### src/rtl/exist_return_unit.sv
// -----------------------------------------------------------------------------
// exist_return_unit
//
// Return-path stage of the existential-quantification engine. A completed
// recursion frame (top variable, cube flag, low/high cofactor results, tag)
// is reduced to its final BDD index. Trivial frames resolve locally. Others
// send a make-node request to the unique table or an OR request to the apply
// unit, wait for the acknowledge, then return that index. One frame in flight.
//
// Optional feature macro: EXIST_OR_SHORTCUT_EN
//   defined   -> in-cube frames with a terminal or duplicated operand resolve
//                locally
//   undefined -> every in-cube frame issues an OR request
//
// Ports
//   clk, reset                      clock, synchronous active-high reset
//   frame_valid/frame_ready         frame input handshake
//   frame_var/_in_cube/_low/_high   frame contents
//   frame_tag                       opaque frame identifier
//   result_valid/result_ready       result output handshake
//   result, result_tag              final index and originating tag
//   mk_valid/mk_ready               make-node request handshake
//   mk_var/mk_low/mk_high           make-node fields
//   mk_ack_valid/mk_ack_index       unique-table answer
//   or_valid/or_ready               OR request handshake
//   or_a/or_b                       OR operands
//   or_ack_valid/or_ack_index       apply-unit answer
// -----------------------------------------------------------------------------
`ifndef VAR_DEF
`define VAR_DEF [7:0]
`endif
`ifndef INDEX_DEF
`define INDEX_DEF [15:0]
`endif
`ifndef BDD_ZERO
`define BDD_ZERO 16'd0
`endif
`ifndef BDD_ONE
`define BDD_ONE 16'd1
`endif

module exist_return_unit #(
    parameter int TAG_WIDTH = 4
) (
    input  logic                 clk,
    input  logic                 reset,
    input  logic                 frame_valid,
    output logic                 frame_ready,
    input  logic `VAR_DEF        frame_var,
    input  logic                 frame_in_cube,
    input  logic `INDEX_DEF      frame_low,
    input  logic `INDEX_DEF      frame_high,
    input  logic [TAG_WIDTH-1:0] frame_tag,
    output logic                 result_valid,
    input  logic                 result_ready,
    output logic `INDEX_DEF      result,
    output logic [TAG_WIDTH-1:0] result_tag,
    output logic                 mk_valid,
    input  logic                 mk_ready,
    output logic `VAR_DEF        mk_var,
    output logic `INDEX_DEF      mk_low,
    output logic `INDEX_DEF      mk_high,
    input  logic                 mk_ack_valid,
    input  logic `INDEX_DEF      mk_ack_index,
    output logic                 or_valid,
    input  logic                 or_ready,
    output logic `INDEX_DEF      or_a,
    output logic `INDEX_DEF      or_b,
    input  logic                 or_ack_valid,
    input  logic `INDEX_DEF      or_ack_index
);

    typedef enum logic [2:0] {
        IDLE    = 3'd0,
        EVAL    = 3'd1,
        MK_REQ  = 3'd2,
        MK_WAIT = 3'd3,
        OR_REQ  = 3'd4,
        OR_WAIT = 3'd5,
        OUT     = 3'd6
    } state_t;

    state_t                 state_q, state_d;
    logic `VAR_DEF          var_q;
    logic                   in_cube_q;
    logic `INDEX_DEF        low_q, high_q;
    logic [TAG_WIDTH-1:0]   tag_q;
    logic `INDEX_DEF        result_q, result_d;
    logic [TAG_WIDTH-1:0]   result_tag_q, result_tag_d;

    logic                   accept;
    logic                   eval_local;
    logic `INDEX_DEF        eval_result;

    assign accept = (state_q == IDLE) && frame_valid && !reset;

    // Local resolution of the registered frame, evaluated while in EVAL.
    always_comb begin
        eval_local  = 1'b0;
        eval_result = low_q;
        if (!in_cube_q) begin
            if (low_q == high_q) begin
                eval_local  = 1'b1;
                eval_result = low_q;
            end
        end else begin
`ifdef EXIST_OR_SHORTCUT_EN
            // Priority matters: a ONE operand dominates before ZERO elision.
            if (low_q == `BDD_ONE || high_q == `BDD_ONE) begin
                eval_local  = 1'b1;
                eval_result = `BDD_ONE;
            end else if (low_q == `BDD_ZERO) begin
                eval_local  = 1'b1;
                eval_result = high_q;
            end else if (high_q == `BDD_ZERO) begin
                eval_local  = 1'b1;
                eval_result = low_q;
            end else if (low_q == high_q) begin
                eval_local  = 1'b1;
                eval_result = low_q;
            end
`endif
        end
    end

    // State register
    always_ff @(posedge clk) begin
        if (reset) begin
            state_q <= IDLE;
        end else begin
            state_q <= state_d;
        end
    end

    // Next-state logic
    always_comb begin
        state_d = state_q;
        case (state_q)
            IDLE:    if (accept) state_d = EVAL;
            EVAL: begin
                if (eval_local)     state_d = OUT;
                else if (in_cube_q) state_d = OR_REQ;
                else                state_d = MK_REQ;
            end
            MK_REQ:  if (mk_ready)     state_d = MK_WAIT;
            MK_WAIT: if (mk_ack_valid) state_d = OUT;
            OR_REQ:  if (or_ready)     state_d = OR_WAIT;
            OR_WAIT: if (or_ack_valid) state_d = OUT;
            OUT:     if (result_ready) state_d = IDLE;
            default: state_d = IDLE;
        endcase
    end

    // Result capture: acks only count in their own WAIT state.
    always_comb begin
        result_d     = result_q;
        result_tag_d = result_tag_q;
        if (state_q == EVAL && eval_local) begin
            result_d     = eval_result;
            result_tag_d = tag_q;
        end else if (state_q == MK_WAIT && mk_ack_valid) begin
            result_d     = mk_ack_index;
            result_tag_d = tag_q;
        end else if (state_q == OR_WAIT && or_ack_valid) begin
            result_d     = or_ack_index;
            result_tag_d = tag_q;
        end
    end

    always_ff @(posedge clk) begin
        if (reset) begin
            var_q        <= '0;
            in_cube_q    <= 1'b0;
            low_q        <= '0;
            high_q       <= '0;
            tag_q        <= '0;
            result_q     <= '0;
            result_tag_q <= '0;
        end else begin
            if (accept) begin
                var_q     <= frame_var;
                in_cube_q <= frame_in_cube;
                low_q     <= frame_low;
                high_q    <= frame_high;
                tag_q     <= frame_tag;
            end
            result_q     <= result_d;
            result_tag_q <= result_tag_d;
        end
    end

    // Output logic: request data comes straight from the frame registers,
    // which cannot change until the frame returns to IDLE.
    always_comb begin
        frame_ready  = (state_q == IDLE) && !reset;
        result_valid = (state_q == OUT);
        result       = result_q;
        result_tag   = result_tag_q;
        mk_valid     = (state_q == MK_REQ);
        mk_var       = var_q;
        mk_low       = low_q;
        mk_high      = high_q;
        or_valid     = (state_q == OR_REQ);
        or_a         = low_q;
        or_b         = high_q;
    end

endmodule

### config.mk
export PLATFORM = ihp-sg13g2
export DESIGN_NAME = exist_return_unit
export DESIGN_NICKNAME = d
export VERILOG_FILES = /design/src/rtl/exist_return_unit.sv
export SDC_FILE = /design/constraint.sdc
export NUM_CORES = 1
export LEC_CHECK = 0
export BUFFER_PORTS_ARGS = -buffer_cell sg13g2_buf_2
export CORE_ASPECT_RATIO = 0.6
export CORE_MARGIN = 18
export CORE_UTILIZATION = 54
export DETAILED_ROUTE_END_ITERATION = 8
export GPL_ROUTABILITY_DRIVEN = 0
export GPL_TIMING_DRIVEN = 0
export MAX_ROUTING_LAYER = Metal4
export PLACE_DENSITY_LB_ADDON = 0.12
export SYNTH_ARGS = -nofsm -noshare
export SYNTH_HDL_FRONTEND = slang
export SYNTH_SLANG_ARGS = --single-unit
### constraint.sdc
create_clock -name clk -period 2.4 [get_ports clk]
set_input_delay 0.24 -clock clk [delete_from_list [all_inputs] [get_ports clk]]
set_output_delay 0.24 -clock clk [all_outputs]
set_load 0.01 [all_outputs]
==> impl_metrics.yaml <==
power:
  p_total_mw: 4.52
  p_leak_nw: 238
  power.density_nw_per_um2: 440
  peakVddDrop_mv: 7.86
worst_setup_path:
  required_ns: 2.57
  worstSetupStartpointType: "flop"
  crit_top_cell: "buf_1"
  crit_cells: 9
  crit_arrival_ns: 1.98
  critical-path-max-stage-delay_ns: 0.23
  crit_chain: "xnor2_1, nand4_1, nor3_2, buf_1, nor2b_2, buf_8, buf_16, buf_1, mux2_1"
  crit_family: "buffers and inverters"
  cp-end-kind: "flop"
  cp_slowest_cell: "dfrbpq_1"
  crit_type: "flop to flop"
  crit_fanout: 8
  reg2reg_depth: 9
  cp_num_buf_inv: 4
hold_path:
  hold_depth: 3
  hp-class: "input port to flop"
sta:
  rsz0062_at_grt: "false"
  holdWs_ns: 0.111
  drv_fanout: 1
  slew_headroom: 0.884
  slew_violations: 0
  setup_viol: 0
  worstMarginPinSlew_ns: 0.291
  period_share: 0.753
  max_clock_freq_mhz: 554
  fin_setup_tns_ns: 0
  hold_viol_final: 0
  finClkSkew_ns: 0.00630
  fin_ws_ns: 0.593
  min_period_ns: 1.81
synth:
  yosysTopAreaCell: "dfrbpq_1"
  synth_top_area_share: 0.465
  yosys.cell_count.top_type: "dfrbpq_1"
  ys.flop_type: "dfrbpq_1"
  synth-compound-area-share: 0.0773
  synth-seq-cells: 68
  synthMuxAreaShare: 0.0925
  synth_area_per_cell_sq_um: 15.9
  synthXorXnorAreaFrac: 0.0324
  synth_area_sq_um: 7160
  synth_commonest_cells: "dfrbpq_1, buf_1, nor3_1"
  postSynthCellCount: 451
  synthDistinctLibCells: 33
  yosysWarnings: 1
  synth_simple_gate_area_frac: 0.232
  netlist_top_cells_area: "dfrbpq_1, mux2_1, nor3_1"
  synth_comb_area_leader: "simple AND/OR/NAND/NOR gates"
  yosysSeqAreaShare: 0.465
finish:
  design_area_sq_um: 10300
  fin_util: 0.798
  diodes: 0
  syn_to_final_growth_pct: 43.7
  drive_gt1_frac: 0.297
  fin_cells: 754
  fin_nets: 829
place:
  dp_slack_ns: 0.630
  dp_hpwl_um: 17100
  placed_cells: 725
  numPortBuffers: 179
  dpl-instance-area_sq_um: 9470
job:
  maxCapViolations: 0
routing:
  vias_per_cell: 5.19
  drt_iter0_drc: 251
  drc_errors: 0
  drt_wl_total_um: 20600
  postRouteAntennaNets: 0
  num_vias: 3913
  drt_pre_antenna_iters: 5
  wl_per_cell_um: 27.3
global_route:
  grt_use_metal2: 0.278
  grt.metal3_usage: 0.204
  busiest_layer: "Metal2"
  grt_pass1_wl_um: 30500
  grt_start_max_net_pins: 17
  track_usage: 0.165
  grt_use_metal4: 0.00176
  grt_pass1_vias: 4205
  grt_overflow: 0
  antenna_found_initial: 0
floorplan:
  dieArea_sq_um: 23100
  chipHeight_um: 125
  die-width_um: 185
  ioPinCount: 181
  initial_utilization: 0.555
  tap_cells: 0
  rows: 23
  core_sq_um: 12900
clock_tree:
  holdBufCountCts: 0
  clockBufferDepth: 2
  ctsResizeCount: 0
  cts_made_buffers: 17
  ctsRootBufferMaster: "buf_8"
  cts_tree: "done"
  clock-sinks: 68
  clk_latency_ns: 0.29
  clk_pin_slew_ns: 0.03
  h-tree-depth: 4
  cts_setup_buffers: 0
status:
  violations: "max-fanout violations"
  status: "finished, violations left"
==> logic make-up after synthesis <==
kind of cell | count (synthesis)
muxes | 36
and+or+nand+nor | 180
buffers and inverters | 92
other | 1
xor gates and xnor gates | 16
AOI/OAI and AO/OA | 58
DFF | 68
==> state kept, by name, summed over array words and instances, names as in the netlist <==
name,cells
mk_low,16
mk_var,8
mk_high,16
state_q,3
result_tag,4
in_cube_q,1
tag_q,4
result,16
==> metal layers <==
layer   wire length, um  part of all wire  vias up
Metal5                0                 0        -
Metal4              528             0.026        0
Metal3             9840              0.48       97
Metal2            10200              0.50     1758
Metal1                -                 -     2058
==> final cells by class <==
| type | count | area [sq um] |
|---|---|---|
| plain buffers | 67 | 579 |
| clock buffers | 17 | 749 |
| clock inverters | 12 | 65.3 |
| fillers | 560 | 2610 |
| inverters | 25 | 136 |
| multi-input cells | 290 | 3110 |
| flip-flops and latches | 68 | 3330 |
| tie cells | 68 | 494 |
| repair buffers | 207 | 1830 |
==> power breakdown <==
group / switching [mW] / internal, mW
Combinational: 0.613 / 0.534
Clock: 0.411 / 1.01
Sequential: 0.121 / 1.83
Total: 1.15 / 3.38
==> tightest hold or removal path, cell delays in order <==
cell	delay (ns)
buf_2	0.06
nand2_1	0.03
o21ai_1	0.04
==> layout by cell type, fill, tap and decap left out <==
| cell | n |
|---|---|
| buf_2 | 196 |
| inv_1 | 37 |
| mux2_2 | 5 |
| a22oi_1 | 5 |
| and3_1 | 16 |
| xor2_1 | 5 |
| buf_1 | 75 |
| nor2b_1 | 21 |
| buf_8 | 2 |
| nand3_1 | 6 |
| buf_4 | 1 |
| nor3_1 | 43 |
| or2_1 | 1 |
| a221oi_1 | 1 |
| nor4_1 | 3 |
| nand2b_1 | 30 |
| xnor2_1 | 11 |
| nand2_1 | 25 |
| nor2b_2 | 1 |
| a21o_1 | 2 |
| nor3_2 | 1 |
| nand3b_1 | 3 |
| tiehi | 68 |
| nor2_1 | 18 |
| dfrbpq_1 | 68 |
| or3_1 | 2 |
| a21oi_2 | 1 |
| nand4_1 | 6 |
| o21ai_1 | 27 |
| mux2_1 | 31 |
| a21oi_1 | 22 |
| buf_16 | 17 |
| and2_1 | 4 |
==> path summary, 6_finish.rpt <==
| path | from | end | slack (ns) |
|---|---|---|---|
| setup / recovery | mk_low[2] | result[11] | 0.59 |
| hold / removal | frame_high[11] | mk_high[11] | 0.11 |
| setup reg to reg | mk_low[2] | result[11] | 0.59 |
| hold reg to reg | mk_var[0] | mk_var[0] | 0.31 |
No activity file was read; power rests on OpenSTA's default activity.
